==> src/rtl/pixel_divider_if.sv <==
// Start/done handshake bundle for the sequential pixel divider.
// The requester drives start/a/b; the divider returns its status and results.
interface pixel_divider_if #(
    parameter int WIDTH = 8
);
    logic             start;
    logic [WIDTH-1:0] a;
    logic [WIDTH-1:0] b;
    logic             busy;
    logic             done;
    logic [WIDTH-1:0] q;
    logic [WIDTH-1:0] r;
    logic             div_by_zero;

    modport master (output start, a, b, input busy, done, q, r, div_by_zero);
    modport slave  (input start, a, b, output busy, done, q, r, div_by_zero);
endinterface

==> src/rtl/pixel_divider.sv <==
// Restoring shift-subtract unsigned divider, one quotient bit per clock.
// Recovers unscaled pixels on watermark extraction: q = a / b, r = a % b.
module pixel_divider #(
    parameter int WIDTH = 8
) (
    input  logic            clk,
    input  logic            rst_n,
    pixel_divider_if.slave  bus
);
    typedef enum logic [1:0] {IDLE, CALC, DONE} state_t;

    localparam int            CW   = $clog2(WIDTH + 1);
    localparam logic [CW-1:0] LAST = CW'(WIDTH - 1);

    state_t           state;
    logic [CW-1:0]    cnt;
    logic [WIDTH-1:0] dvd, dvs, rem, quo;
    logic [WIDTH-1:0] q_q, r_q;
    logic             dbz_q;

    // The partial remainder can have its MSB set when b > 2^(WIDTH-1),
    // so the shifted value needs one extra bit before the compare.
    logic [WIDTH:0]   rem_t;
    logic [WIDTH-1:0] diff, rem_nxt;
    logic             ge;

    assign rem_t   = {rem, dvd[WIDTH-1]};
    assign ge      = rem_t >= {1'b0, dvs};
    assign diff    = rem_t[WIDTH-1:0] - dvs;
    assign rem_nxt = ge ? diff : rem_t[WIDTH-1:0];

    assign bus.busy        = (state != IDLE);
    assign bus.done        = (state == DONE);
    assign bus.q           = q_q;
    assign bus.r           = r_q;
    assign bus.div_by_zero = dbz_q;

    always_ff @(posedge clk or negedge rst_n) begin
        if (!rst_n) begin
            state <= IDLE;
            cnt   <= '0;
            dvd   <= '0;
            dvs   <= '0;
            rem   <= '0;
            quo   <= '0;
            q_q   <= '0;
            r_q   <= '0;
            dbz_q <= 1'b0;
        end else begin
            case (state)
                IDLE: begin
                    if (bus.start) begin
                        dvd <= bus.a;
                        if (bus.b == '0) begin
                            q_q   <= '1;
                            r_q   <= bus.a;
                            dbz_q <= 1'b1;
                            state <= DONE;
                        end else begin
                            dvs   <= bus.b;
                            rem   <= '0;
                            quo   <= '0;
                            cnt   <= '0;
                            state <= CALC;
                        end
                    end
                end
                CALC: begin
                    dvd <= {dvd[WIDTH-2:0], 1'b0};
                    rem <= rem_nxt;
                    quo <= {quo[WIDTH-2:0], ge};
                    cnt <= cnt + 1'b1;
                    if (cnt == LAST) begin
                        q_q   <= {quo[WIDTH-2:0], ge};
                        r_q   <= rem_nxt;
                        dbz_q <= 1'b0;
                        state <= DONE;
                    end
                end
                DONE:    state <= IDLE;
                default: state <= IDLE;
            endcase
        end
    end
endmodule

==> src/flat_wrapper.sv <==
// flat-port wrapper written by rule: the top's interface ports become plain ports
module pixel_divider_flat 
#(
    parameter int WIDTH = 8
)
  (clk, rst_n, bus_start, bus_a, bus_b, bus_busy, bus_done, bus_q, bus_r, bus_div_by_zero);
  pixel_divider_if #(.WIDTH(WIDTH)) bus_i ();
  input  logic clk;
  input  logic rst_n;
  input wire logic [$bits(bus_i.start)-1:0] bus_start;
  input wire logic [$bits(bus_i.a)-1:0] bus_a;
  input wire logic [$bits(bus_i.b)-1:0] bus_b;
  output wire logic [$bits(bus_i.busy)-1:0] bus_busy;
  output wire logic [$bits(bus_i.done)-1:0] bus_done;
  output wire logic [$bits(bus_i.q)-1:0] bus_q;
  output wire logic [$bits(bus_i.r)-1:0] bus_r;
  output wire logic [$bits(bus_i.div_by_zero)-1:0] bus_div_by_zero;
  assign bus_i.start = bus_start;
  assign bus_i.a = bus_a;
  assign bus_i.b = bus_b;
  assign bus_busy = bus_i.busy;
  assign bus_done = bus_i.done;
  assign bus_q = bus_i.q;
  assign bus_r = bus_i.r;
  assign bus_div_by_zero = bus_i.div_by_zero;
  pixel_divider #(.WIDTH(WIDTH)) u_core (.clk(clk), .rst_n(rst_n), .bus(bus_i));
endmodule
==> config.mk <==
export PLATFORM = ihp-sg13g2
export DESIGN_NAME = pixel_divider_flat
export DESIGN_NICKNAME = d
export VERILOG_FILES = /design/src/rtl/pixel_divider_if.sv /design/src/rtl/pixel_divider.sv /design/src/flat_wrapper.sv
export SDC_FILE = /design/constraint.sdc
export NUM_CORES = 1
export LEC_CHECK = 0
export BUFFER_PORTS_ARGS = -buffer_cell sg13g2_buf_2
export CAP_MARGIN = 5
export CORE_ASPECT_RATIO = 1.25
export CORE_MARGIN = 18
export CORE_UTILIZATION = 57
export DETAILED_ROUTE_END_ITERATION = 16
export GPL_TIMING_DRIVEN = 0
export PLACE_DENSITY = 0.87
export SYNTH_ARGS = -nofsm -noshare
export SYNTH_HDL_FRONTEND = slang
export SYNTH_SLANG_ARGS = --single-unit
==> constraint.sdc <==
create_clock -name clk -period 1.6 [get_ports clk]
set_input_delay 0.48 -clock clk [delete_from_list [all_inputs] [get_ports clk]]
set_output_delay 0.48 -clock clk [all_outputs]
set_load 0.01 [all_outputs]
After elaboration in Yosys (flattened, before gate mapping). Index checks and enable logic that the tools add are counted.

Bits in writable memories: 0. Bits in latches: 0. Output and inout bits: 19. Flip-flop bits (word level): 54. Input bits: 19. Memories kept: 0. Memory bits (read-only): 0.

Equal/unequal tests: 7. Shift operators: 0. Mux-type cells: 26. Reductions and logical operators: 9. Divide/modulo/power cells: 0. Bitwise gates (word level): 1. $lt $le $gt $ge: 1. Multipliers: 0. Add/subtract/negate cells: 2.

Operators with widths (number): $mux W8 (10); $pmux W8 S2 (4); $pmux W7 S2 (1); $ge A9 B8 Y1 (1); $logic_not A8 Y1 (1); $mux W4 (2); $pmux W4 S2 (1); $sub A8 B8 Y8 (1); $mux W2 (3); $reduce_and A3 Y1 (2); $add A4 B1 Y4 const B (1); $eq A4 B3 Y1 const B (1); $ne A2 B1 Y1 const B (2); $ne A2 B2 Y1 const B (2); $pmux W2 S2 (1); $reduce_and A2 Y1 (2); $reduce_and A4 Y1 (1); $reduce_bool A2 Y1 (2); $mux W1 (3); $eq A2 B1 Y1 const B (1); $eq A2 B2 Y1 const B (1); $logic_not A2 Y1 (1); $pmux W1 S2 (1); $not A1 Y1 (1).

Longest topological paths before layout. Gate-level depths: netlist of the first run.

Depth after elaboration: 4. Depth in mapped cells: 8. Gate-level depth less buffers: 7.

Least setup slack after synthesis of the first run. OpenSTA, ideal clock, no wires.

Path kind: input -> register. From: input bus_b[2]. To: register u_core.q_q[6] (netlist: u_core.bus.q[6]). Stages: 8. Slack: 0.163 ns. Setup time: 0.128 ns. Arrival time: 1.310 ns. Cells stage by stage: nor4_1 > nand2_1 > nand2b_1 > a21oi_2 > buf_2 > buf_2 > o21ai_1 > o21ai_1.

Longest elaborated chain between the ends: 3.

Ends and longest elaborated chain: from (decl) (RTL line flat_wrapper.sv:12) `input wire logic [$bits(bus_i.b)-1:0] bus_b;`; $logic_not A8 Y1 (RTL line pixel_divider.sv:54) `if (bus.b == '0) begin`; $ne A2 B1 Y1 (no source line); $reduce_and A4 Y1 (no source line); to (signal assigned) (RTL line pixel_divider.sv:74) `q_q <= {quo[WIDTH-2:0], ge};`; to (decl) (RTL line pixel_divider.sv:18) `logic [WIDTH-1:0] q_q, r_q;`.

Every way passes these cells. A chain may end at the register's enable or synchronous reset.

Worst setup path in the final report of the first run.
From: input bus_b[5]. To: register u_core.r_q[5] (netlist: u_core.bus.r[5]).

Longest elaborated chain between the ends: 3.

Ends and longest elaborated chain: $logic_not A8 Y1 (RTL line pixel_divider.sv:54); $ne A2 B1 Y1 (no source line); $reduce_and A4 Y1 (no source line); to (signal assigned) (RTL line pixel_divider.sv:56) `r_q <= bus.a;`; to (signal assigned) (RTL line pixel_divider.sv:75) `r_q <= rem_nxt;`; to (decl) (RTL line pixel_divider.sv:18).

Every way passes these cells.

==> impl_metrics.py, run 1 <==
metrics = {
    "worst_hold_path": {
        "hp-class": "flip-flop to flip-flop",
        "hp-start": "u_core.bus.q[6]",
        "hold-path-endpoint": "u_core.bus.q[6]",
        "hold-path-cell-count": 2,
    },
    "floorplanning": {
        "ioPinCount": 38,
        "die_area_mm2": 0.01689,
        "taps": 0,
        "die_w_um": 119.9,
        "core_mm2": 0.008524,
        "fp-row-count": 27,
        "start_util": 0.5883,
        "dieHeight_um": 140.9,
    },
    "place": {
        "placed_cell_area_mm2": 0.005518,
        "dp_cells": 360,
        "portBuffers": 37,
        "hpwl_um": 7642,
        "gp_congestion": 0.4985,
    },
    "cells_and_area": {
        "drive_above_1_share": 0.1915,
        "fin_area_mm2": 0.005782,
        "final_nets": 395,
        "fin_cells": 376,
        "diodes": 0,
        "syn_to_final_growth_pct": 15.30,
        "nFillCells": 402,
        "fin_util": 0.6784,
    },
    "setup_path": {
        "rrSetupSlack_ns": 0.17,
        "regToRegStartpoint": "u_core.rem[1]",
        "r2r-end": "u_core.bus.r[7]",
        "ff2ff_path_depth": 8,
        "cp-end-kind": "flip-flop",
        "worstPathRequired_ns": 1.71,
        "cp.arrival_ns": 1.68,
        "start_kind": "input port",
        "cp_max_fo": 8,
        "path_class": "input port to flip-flop",
    },
    "pwr": {
        "power.density_mw_per_mm2": 941.1,
        "leakagePower_uw": 0.2059,
        "vdd_ir_drop_max_v": 0.01415,
        "power_uw": 5442,
    },
    "timing": {
        "fin_crit_ns": 1.575,
        "finalMaxSlewViolations": 0,
        "fin_hold_ws_ns": 0.3007,
        "relSlewSlack": 0.8789,
        "tightest_slew_ns": 0.3036,
        "drv_fanout": 0,
        "min_period_over_period": 0.9843,
        "fin_skew_ns": 0.009924,
        "setup_viol": 0,
        "hold_viol_final": 0,
        "max_freq_mhz": 635.0,
    },
    "run": {
        "cap_viol_max_count": 0,
    },
    "yosys": {
        "ys_ff_latch": 54,
        "ys.flop_type": "dfrbpq_1",
        "ys_seq_area_frac": 0.5276,
        "yosysTopAreaCell": "dfrbpq_1",
        "yosys_warnings": 1,
        "synth_area_mm2": 0.005015,
        "synthCells": 300,
        "syn_nets": 319,
        "yosysTopAreaCellShare": 0.5276,
        "syn_area_per_cell_um2": 16.72,
        "synth_cell_type_count": 32,
        "synth.area.top_cells": "dfrbpq_1, o21ai_1, a22oi_1, mux2_1, nand2_1",
    },
    "outcome": {
        "outcome": "completed",
    },
    "drt": {
        "wl_per_cell_um": 26.67,
        "remaining_drc_errors": 0,
        "drt-initial-drc-count": 256,
        "vias": 2495,
        "viasPerCell": 6.636,
        "ant_nets": 0,
        "dr.pass1.iters": 4,
        "totalWireLength_um": 10030,
    },
    "clocking": {
        "clock-root-buffer": "buf_4",
        "clkSinkCount": 54,
        "numCtsBuffers": 9,
        "cts_hold_buf": 0,
        "path_clk_slew_ns": 0.05,
        "cts_tree": "built",
        "worstSkewPairLatency_ns": 0.24,
        "clk_path_buf_depth": 2,
        "cts-htree-levels": 3,
    },
    "global_route": {
        "grt_max_degree": 9,
        "antenna_found_initial": 0,
        "grt_pass1_vias": 2479,
        "grt_pass1_wl_um": 15850,
        "grt_overflow_total": 0,
        "grt_usage": 0.08408,
    },
}
[cells by family after synthesis]
logic type      share of synthesized area
mux                               0.03257
buf+inv                           0.04632
simple gates                       0.1708
compound gates                     0.1880
xor+xnor                          0.03474
flops                              0.5276
[Yosys cell counts (all sizes together), types with 6 or more instances]
library cell and count:
dfrbpq 54, xnor2 8, o21ai 52, and2 9, inv 23, nand2 21
nand2b 13, mux2 9, buf 14, a21oi 13, a22oi 22, nor2b 11
nand3 8, nor2 11, nor3 6
[worst max-delay path by stage]
| stage | startpoint | to | slack (ns) | depth (start not counted) |
|---|---|---|---|---|
| after floorplan | bus_b[2] | u_core.bus.q[6] | 0.16 | 8 |
| after global placement | bus_b[6] | u_core.bus.r[7] | -0.25 | 8 |
| after detailed placement | bus_b[6] | u_core.bus.q[7] | -0.58 | 11 |
| after CTS | u_core.state[1] | bus_done | 0.005 | 5 |
| after global routing | bus_b[5] | u_core.bus.r[5] | -0.02 | 11 |
| final | bus_b[5] | u_core.bus.r[5] | 0.03 | 11 |
[power by group]
part,total (uW),switching [uW],internal [uW]
sequential,2960,317,2640
clock,491,279,211
combinational,1990,1090,901
[routing by layer]
layer / vias to the layer above / global-route usage / wire length, um
Metal5: - / 0 / 0
Metal4: 0 / 0.006410 / 718
Metal3: 117 / 0.1156 / 3999
Metal2: 1136 / 0.2283 / 5312
Metal1: 1242 / - / -
[flip-flops by register name (all words and copies together) (netlist names)]
register,count
u_core.bus.q,8
u_core.rem,8
u_core.bus.div_by_zero,1
u_core.bus.r,8
u_core.quo,7
u_core.state,2
u_core.cnt,4
u_core.dvs,8
u_core.dvd,8
[cell type report]
cell class,count,area (um2),area share
flip-flops and latches,54,2645,0.4575
inverters,23,125.2,0.02165
clock buffers,9,130.6,0.02259
multi-input cells,209,2168,0.3750
repair buffers,67,609.6,0.1054
clock inverters,2,10.89,0.001883
plain buffers,12,92.53,0.01600
[cell usage in the layout (no fill, tap or decap), types with 3 or more instances in the layout]
master	synthesis	final
a21oi_1	10	10
a21oi_2	3	3
a221oi_1	4	4
a22oi_1	22	22
and2_1	9	9
buf_1	11	30
buf_2	3	45
buf_4	0	11
dfrbpq_1	54	54
inv_1	23	25
mux2_1	9	9
nand2_1	20	19
nand2b_1	12	12
nand3_1	8	8
nor2_1	11	10
nor2b_1	11	11
nor3_1	5	5
nor4_2	1	3
o21ai_1	52	52
xnor2_1	8	8
xor2_1	4	4
[stage by stage]
stage | setup slack (ns) | TNS, ns
3_3_place_gp | -0.2495 | -5.357
6_report | 0.02512 | 0
4_1_cts | 0.005260 | 0
3_5_place_dp | -0.5850 | -13.39
2_1_floorplan | 0.1626 | 0
5_1_grt | -0.02108 | -0.02108
[worst max-delay path: stages]
cell      delay, ns
buf_2          0.07
nor4_2         0.18
nand2_2        0.12
buf_1          0.09
nand2b_1       0.10
a21oi_2        0.08
buf_1          0.10
buf_1          0.12
buf_2          0.16
o21ai_1        0.09
a22oi_1        0.08
[timing repair]
action                     CTS  global route
setup buffers                4             3
setup endpoints to repair   26            35
cloned                       0             0
gates resized for setup      9            11
pin swaps                    2             3
Note: power is estimated with default switching activity, not from simulation.
==> inputs of run 2 (changes only) <==
Settings changed: ABC_AREA from default to 1.
==> run 2 against run 1 <==
The flow now finishes with violations (negative setup slack). Sequential cell count unchanged. Clock power about the same. Clock-buffer cell count unchanged. Utilization up 2.4 points. Clock skew about the same. Via count down 7.7%. Synthesized cell count up 2.0%. Final area down 3.1%. Die area down 4.0%. Setup slack worse by 0.11 ns. Largest cell class unchanged.
==> impl_metrics.py, run 2 <==
metrics = {
    "yosys": {
        "yosysTopAreaCell": "dfrbpq_1",
        "ys.flop_type": "dfrbpq_1",
        "synth_area_mm2": 0.004736,
        "ys_ff_latch": 54,
        "yosysTopAreaCellShare": 0.5587,
        "synth.area.top_cells": "dfrbpq_1, nand2_1, o21ai_1, inv_1, nor2_1",
        "yosys-top-cells-count": "nand2_1, dfrbpq_1, inv_1",
        "synth_cell_type_count": 20,
        "synth-compound-area-share": 0.1019,
        "post_synth_and_or_nand_nor_area_fraction": 0.2364,
        "yosys_warnings": 1,
        "synth-xor-area-share": 0.03678,
        "synth.area.mux_share": 0.003832,
        "synth_comb_area_leader": "simple AND/OR/NAND/NOR gates",
        "ys_seq_area_frac": 0.5587,
        "synth_most_common_cell": "nand2_1",
        "syn_area_per_cell_um2": 15.48,
        "syn_nets": 325,
        "synthCells": 306,
    },
    "cells_and_area": {
        "nFillCells": 367,
        "diodes": 0,
        "syn_to_final_growth_pct": 18.28,
        "final_common_cell": "nand2_1",
        "mostFrequentLayoutCells": "nand2_1, dfrbpq_1, buf_2",
        "fin_util": 0.7025,
        "fin_area_mm2": 0.005601,
        "drive_above_1_share": 0.2256,
        "final_nets": 409,
    },
    "setup_path": {
        "cp.arrival_ns": 1.79,
        "regToRegStartpoint": "u_core.dvs[0]",
        "cp-end-kind": "flip-flop",
        "worstPathRequired_ns": 1.71,
        "cp_max_fo": 4,
        "start_kind": "flip-flop",
        "r2r-end": "u_core.bus.r[7]",
        "path_class": "flip-flop to flip-flop",
        "ff2ff_path_depth": 18,
        "rrSetupSlack_ns": -0.08,
    },
    "pwr": {
        "pwr-share-clk": 0.087,
        "power_uw": 5670,
        "power.density_mw_per_mm2": 1012,
        "leakagePower_uw": 0.1839,
        "power.share.switching": 0.3174,
        "seqPwrFrac": 0.513,
        "switchingPower_uw": 1800,
        "internal_power_uw": 3870,
        "vdd_ir_drop_max_v": 0.008227,
        "combPwrFrac": 0.400,
    },
    "drt": {
        "ant_nets": 0,
        "wl_metal4_um": 675,
        "highest_layer": "Metal5",
        "vias": 2303,
        "remaining_drc_errors": 0,
        "totalWireLength_um": 9190,
        "wirelength_metal2_um": 4867,
        "viasPerCell": 5.905,
        "wl_metal3_um": 3614,
        "wl_per_cell_um": 23.56,
        "drt-initial-drc-count": 155,
        "dr.pass1.iters": 4,
    },
    "timing": {
        "finalMaxSlewViolations": 0,
        "fin_hold_ws_ns": 0.2954,
        "tightest_slew_ns": 0.3229,
        "rsz0062_at_grt": "true",
        "setup_viol": 12,
        "fin_skew_ns": 0.01031,
        "hold_viol_final": 0,
        "relSlewSlack": 0.8712,
        "min_period_over_period": 1.051,
        "max_freq_mhz": 594.8,
        "fin_crit_ns": 1.681,
        "drv_fanout": 0,
        "worst_slack_ns": -0.08125,
    },
    "clocking": {
        "path_clk_slew_ns": 0.05,
        "clkSinkCount": 54,
        "clk_path_buf_depth": 2,
        "clock-root-buffer": "buf_4",
        "cts-htree-levels": 3,
        "worstSkewPairLatency_ns": 0.24,
        "cts_tree": "built",
        "numCtsBuffers": 9,
    },
    "global_route": {
        "grt_usage": 0.07619,
        "grt_pass1_wl_um": 13800,
        "grt_overflow_total": 0,
        "antenna_found_initial": 0,
        "grt_max_degree": 9,
        "grt_pass1_vias": 2254,
    },
    "worst_hold_path": {
        "hp-start": "u_core.quo[5]",
        "hold-path-cell-count": 2,
        "hold-path-endpoint": "u_core.quo[5]",
        "hp-class": "flip-flop to flip-flop",
    },
    "floorplanning": {
        "fp-row-count": 26,
        "die_w_um": 117.5,
        "taps": 0,
        "core_mm2": 0.007972,
        "start_util": 0.5940,
        "dieHeight_um": 137.9,
        "ioPinCount": 38,
        "die_area_mm2": 0.01621,
    },
    "place": {
        "pre_cts_ws_ns": -0.2191,
        "placed_cell_area_mm2": 0.005209,
        "gp_congestion": 0.4875,
        "portBuffers": 37,
        "hpwl_um": 6696,
    },
    "run": {
        "cap_viol_max_count": 0,
    },
    "outcome": {
        "violations": "negative setup slack",
        "outcome": "finished with violations",
    },
}
## run 2: cell types whose count changed in the layout (fill, tap and decap cells not counted), moves of 5 or more
cell	change
a22oi_1	-15
nand2_2	+13
nand3_1	+10
o21ai_1	-24
nor2_1	+10
inv_2	+5
and2_1	-9
nor3_1	-5
mux2_1	-8
buf_1	+5
inv_1	+15
nand2_1	+35
## run 2: power by group through the flow
stage / clock network (uW) / logic (uW) / registers [uW]
finish: 494 / 2270 / 2910
global route: 561 / 2500 / 2950
CTS: 506 / 2000 / 2890
detailed placement: 0 / 1930 / 2910
global placement: 0 / 1780 / 2890
floorplan: 0 / 1310 / 2890
## run 2: area by class of cell
| cell class | instances | area [um2] | area share |
|---|---|---|---|
| plain buffers | 8 | 58.06 | 0.01037 |
| clock buffers | 9 | 130.6 | 0.02332 |
| clock inverters | 2 | 10.89 | 0.001944 |
| inverters | 43 | 243.1 | 0.04341 |
| multi-input cells | 201 | 1851 | 0.3304 |
| flip-flops and latches | 54 | 2651 | 0.4733 |
| repair buffers | 73 | 656.8 | 0.1173 |
## run 2: repair_timing
action	in CTS	in global routing
gates resized for setup	5	24
pin swaps	3	16
hold buffers	0	0
endpoints found under the setup margin	16	31
setup buffers	6	11
## run 2: worst max path at each step
stage          slack (ns)         endpoint           from  depth (start not counted)
2_1_floorplan        0.23  u_core.bus.r[7]  u_core.dvs[0]                         17
3_3_place_gp        -0.07    u_core.quo[4]       bus_b[5]                          9
3_5_place_dp        -0.22    u_core.quo[2]       bus_b[5]                         11
4_1_cts             0.006  u_core.bus.r[4]  u_core.dvs[1]                         18
5_1_grt             -0.20  u_core.bus.r[7]  u_core.dvs[0]                         18
6_report            -0.08  u_core.bus.r[7]  u_core.dvs[0]                         18
## run 2: metal layers
| layer | track usage | vias to the layer above |
|---|---|---|
| Metal5 | 0 | - |
| Metal4 | 0.002026 | 3 |
| Metal3 | 0.1088 | 113 |
| Metal2 | 0.2064 | 1009 |
| Metal1 | - | 1178 |
## run 2: worst max-delay path: stages, from the launching register on
cell      delay (ns)
dfrbpq_2        0.21
inv_2           0.03
nor2_2          0.07
o21ai_1         0.09
nand2_1         0.05
nand2_2         0.07
nand2_2         0.04
nand2_2         0.07
nand2_2         0.04
nand2_2         0.06
nand2_2         0.04
nand3_1         0.12
nand3_1         0.10
nand2_2         0.08
nor2_2          0.13
buf_2           0.12
nand2_2         0.06
nand3_1         0.05
nor2b_1         0.09
## run 2: per-stage QoR
step / std cells / setup TNS [ns]
finish: 390 / -0.4567
global placement: 343 / -1.117
CTS: 379 / 0
floorplan: 306 / 0
global route: 390 / -2.363
detailed placement: 362 / -2.740
## run 2: cells by family (layout without fill, tap and decap cells)
family | Yosys count | after routing
XOR/XNOR | 12 | 12
AND/OR/NAND/NOR | 138 | 138
buffers and inverters | 51 | 135
AO/OA/AOI/OAI | 50 | 50
multiplexers | 1 | 1
flip-flops | 54 | 54
==> inputs of run 3 (changes only) <==
Settings changed: CORE_UTILIZATION 57 to 45, PLACE_DENSITY 0.87 to 0.72.
==> run 3 against run 2 <==
Critical path depth unchanged. Register-to-register slack better by 0.096 ns. The flow now finishes without violations. Global-route usage decreased by 0.93 points. Cell count is 3.3% higher. Highest routed layer unchanged. Critical endpoint is now u_core.bus.r[5]. Maximum frequency rose by 6.0%. Clock skew is 0.0057 ns lower.
==> impl_metrics.py, run 3 (same netlist as run 2, synthesis figures left out) <==
metrics = {
    "outcome": {
        "outcome": "completed",
    },
    "setup_path": {
        "start_kind": "flip-flop",
        "r2r-end": "u_core.bus.r[5]",
        "cp-end-kind": "flip-flop",
        "worst-path-buf-inv": 3,
        "regToRegStartpoint": "u_core.dvs[0]",
        "worstPathRequired_ns": 1.71,
        "cp.arrival_ns": 1.69,
        "slowest_stage": "dfrbpq_2",
        "critPathTopFamily": "simple AND/OR/NAND/NOR gates",
        "rrSetupSlack_ns": 0.01,
        "timing.critical_path.mode_cell": "nand2_2",
        "ff2ff_path_depth": 18,
        "cpPeakStageDelay_ns": 0.20,
        "cp_max_fo": 8,
        "crit_path_cell_trace": "inv_2 > nor2_2 > o21ai_1 > nand2_1 > nand2_2 > nand2_2 > nand2_2 > nand2_2 > nand2_2 > nand2_2 > nand3_1 > nand3_1 > buf_1 > a21oi_2 > buf_8 > nand2_2 > nand3_1 > nor2b_2",
        "path_class": "flip-flop to flip-flop",
    },
    "timing": {
        "hold_viol_final": 0,
        "relSlewSlack": 0.9026,
        "rsz0062_at_grt": "true",
        "max_freq_mhz": 630.8,
        "fin_crit_ns": 1.585,
        "finalMaxSlewViolations": 0,
        "fin_skew_ns": 0.004612,
        "setup_viol": 0,
        "tightest_slew_ns": 0.2441,
        "min_period_over_period": 0.9909,
        "drv_fanout": 0,
    },
    "drt": {
        "viasPerCell": 5.737,
        "wl_metal4_um": 578,
        "ant_nets": 0,
        "drt-initial-drc-count": 148,
        "wl_per_cell_um": 21.90,
        "wirelength_metal2_um": 4572,
        "vias": 2312,
        "totalWireLength_um": 8824,
        "dr.pass1.iters": 4,
        "remaining_drc_errors": 0,
        "wl_metal3_um": 3634,
    },
    "cells_and_area": {
        "drive_above_1_share": 0.2084,
        "fin_util": 0.5477,
        "nFillCells": 586,
        "diodes": 0,
        "syn_to_final_growth_pct": 19.62,
        "final_common_cell": "nand2_1",
        "fin_cells": 403,
        "mostFrequentLayoutCells": "nand2_1, dfrbpq_1, buf_1",
        "final_nets": 422,
    },
    "clocking": {
        "clkSinkCount": 54,
        "cts_tree": "built",
        "clk_path_buf_depth": 2,
        "worstSkewPairLatency_ns": 0.23,
        "cts_hold_buf": 0,
        "cts-htree-levels": 3,
        "path_clk_slew_ns": 0.05,
        "numCtsBuffers": 9,
        "clock-root-buffer": "buf_4",
    },
    "place": {
        "dp_cells": 363,
        "portBuffers": 37,
        "hpwl_um": 6644,
        "gp_congestion": 0.4853,
    },
    "floorplanning": {
        "die_w_um": 127.8,
        "dieHeight_um": 150.7,
        "ioPinCount": 38,
        "taps": 0,
        "die_area_mm2": 0.01925,
        "core_mm2": 0.01034,
        "fp-row-count": 30,
        "start_util": 0.4579,
    },
    "global_route": {
        "grt_overflow_total": 0,
        "grt_usage": 0.06684,
        "grt_max_degree": 9,
        "grt_pass1_vias": 2291,
        "grt_pass1_wl_um": 14070,
        "antenna_found_initial": 0,
    },
    "worst_hold_path": {
        "hp-start": "u_core.quo[3]",
        "hold-path-cell-count": 2,
        "hp-class": "flip-flop to flip-flop",
        "hold-path-endpoint": "u_core.quo[3]",
    },
    "pwr": {
        "vdd_ir_drop_max_v": 0.01839,
        "power.density_mw_per_mm2": 1008,
        "leakagePower_uw": 0.3214,
    },
    "run": {
        "cap_viol_max_count": 0,
    },
}
run 3: cell types whose count changed in the layout (fill, tap and decap cells not counted), sizes merged:
cell / before / now
buf: 90 / 103
run 3: power breakdown:
part           switching (uW)  total [uW]  internal, uW
Combinational            1290        2330          1040
Clock                     273         484           211
Sequential                225        2890          2670
run 3: cell type report:
class	count	area (um2)	share of cell area
flip-flops and latches	54	2653	0.4683
multi-input cells	201	1833	0.3235
repair buffers	86	736.6	0.1300
inverters	43	243.1	0.04292
clock buffers	9	130.6	0.02306
plain buffers	8	58.06	0.01025
clock inverters	2	10.89	0.001922
run 3: worst max path at each step:
stage	start	endpoint	slack, ns	depth (start not counted)
2_1_floorplan	u_core.dvs[0]	u_core.bus.r[7]	0.23	17
3_3_place_gp	bus_b[1]	u_core.cnt[3]	-0.10	9
3_5_place_dp	bus_start	u_core.quo[2]	-0.25	9
4_1_cts	u_core.dvs[1]	u_core.bus.r[4]	0.002	18
5_1_grt	u_core.dvs[0]	u_core.bus.r[5]	-0.14	18
6_report	u_core.dvs[0]	u_core.bus.r[5]	0.01	18
run 3: worst reg2reg max path, stage delays in order (launching register included):
cell and delay [ns]:
dfrbpq_2 0.20, inv_2 0.03, nor2_2 0.03, o21ai_1 0.12, nand2_1 0.09, nand2_2 0.05
nand2_2 0.04, nand2_2 0.04, nand2_2 0.05, nand2_2 0.05, nand2_2 0.05, nand3_1 0.05
nand3_1 0.14, buf_1 0.11, a21oi_2 0.08, buf_8 0.11, nand2_2 0.05, nand3_1 0.06
nor2b_2 0.11
run 3: repair_timing:
item / 4_1_cts / 5_1_grt
setup buffers: 7 / 23
pin swaps: 4 / 4
gates resized for setup: 4 / 20
endpoints found under the hold margin: 0 / 0
endpoints found under the setup margin: 21 / 32
run 3: metrics by stage:
step	hold WS (ns)	worst slack, ns	instance area, um2	power, uW	setup TNS, ns
5_1_grt	0.3132	-0.1405	5665	6107	-1.394
4_1_cts	0.2966	0.002119	5438	5418	0
6_report	0.2943	0.01458	5665	5708	0
3_3_place_gp	0.2760	-0.1018	5071	4698	-1.492
2_1_floorplan	0.2679	0.2261	4736	4201	0
3_5_place_dp	0.2819	-0.2507	5216	4832	-3.494
run 3: metal layers:
layer   GRT usage  vias up  share of wire
Metal2     0.1739     1036           0.52
Metal1          -     1207              -
Metal5          0        -         0.0044
Metal4   0.006543        2          0.066
Metal3    0.09740       67           0.41
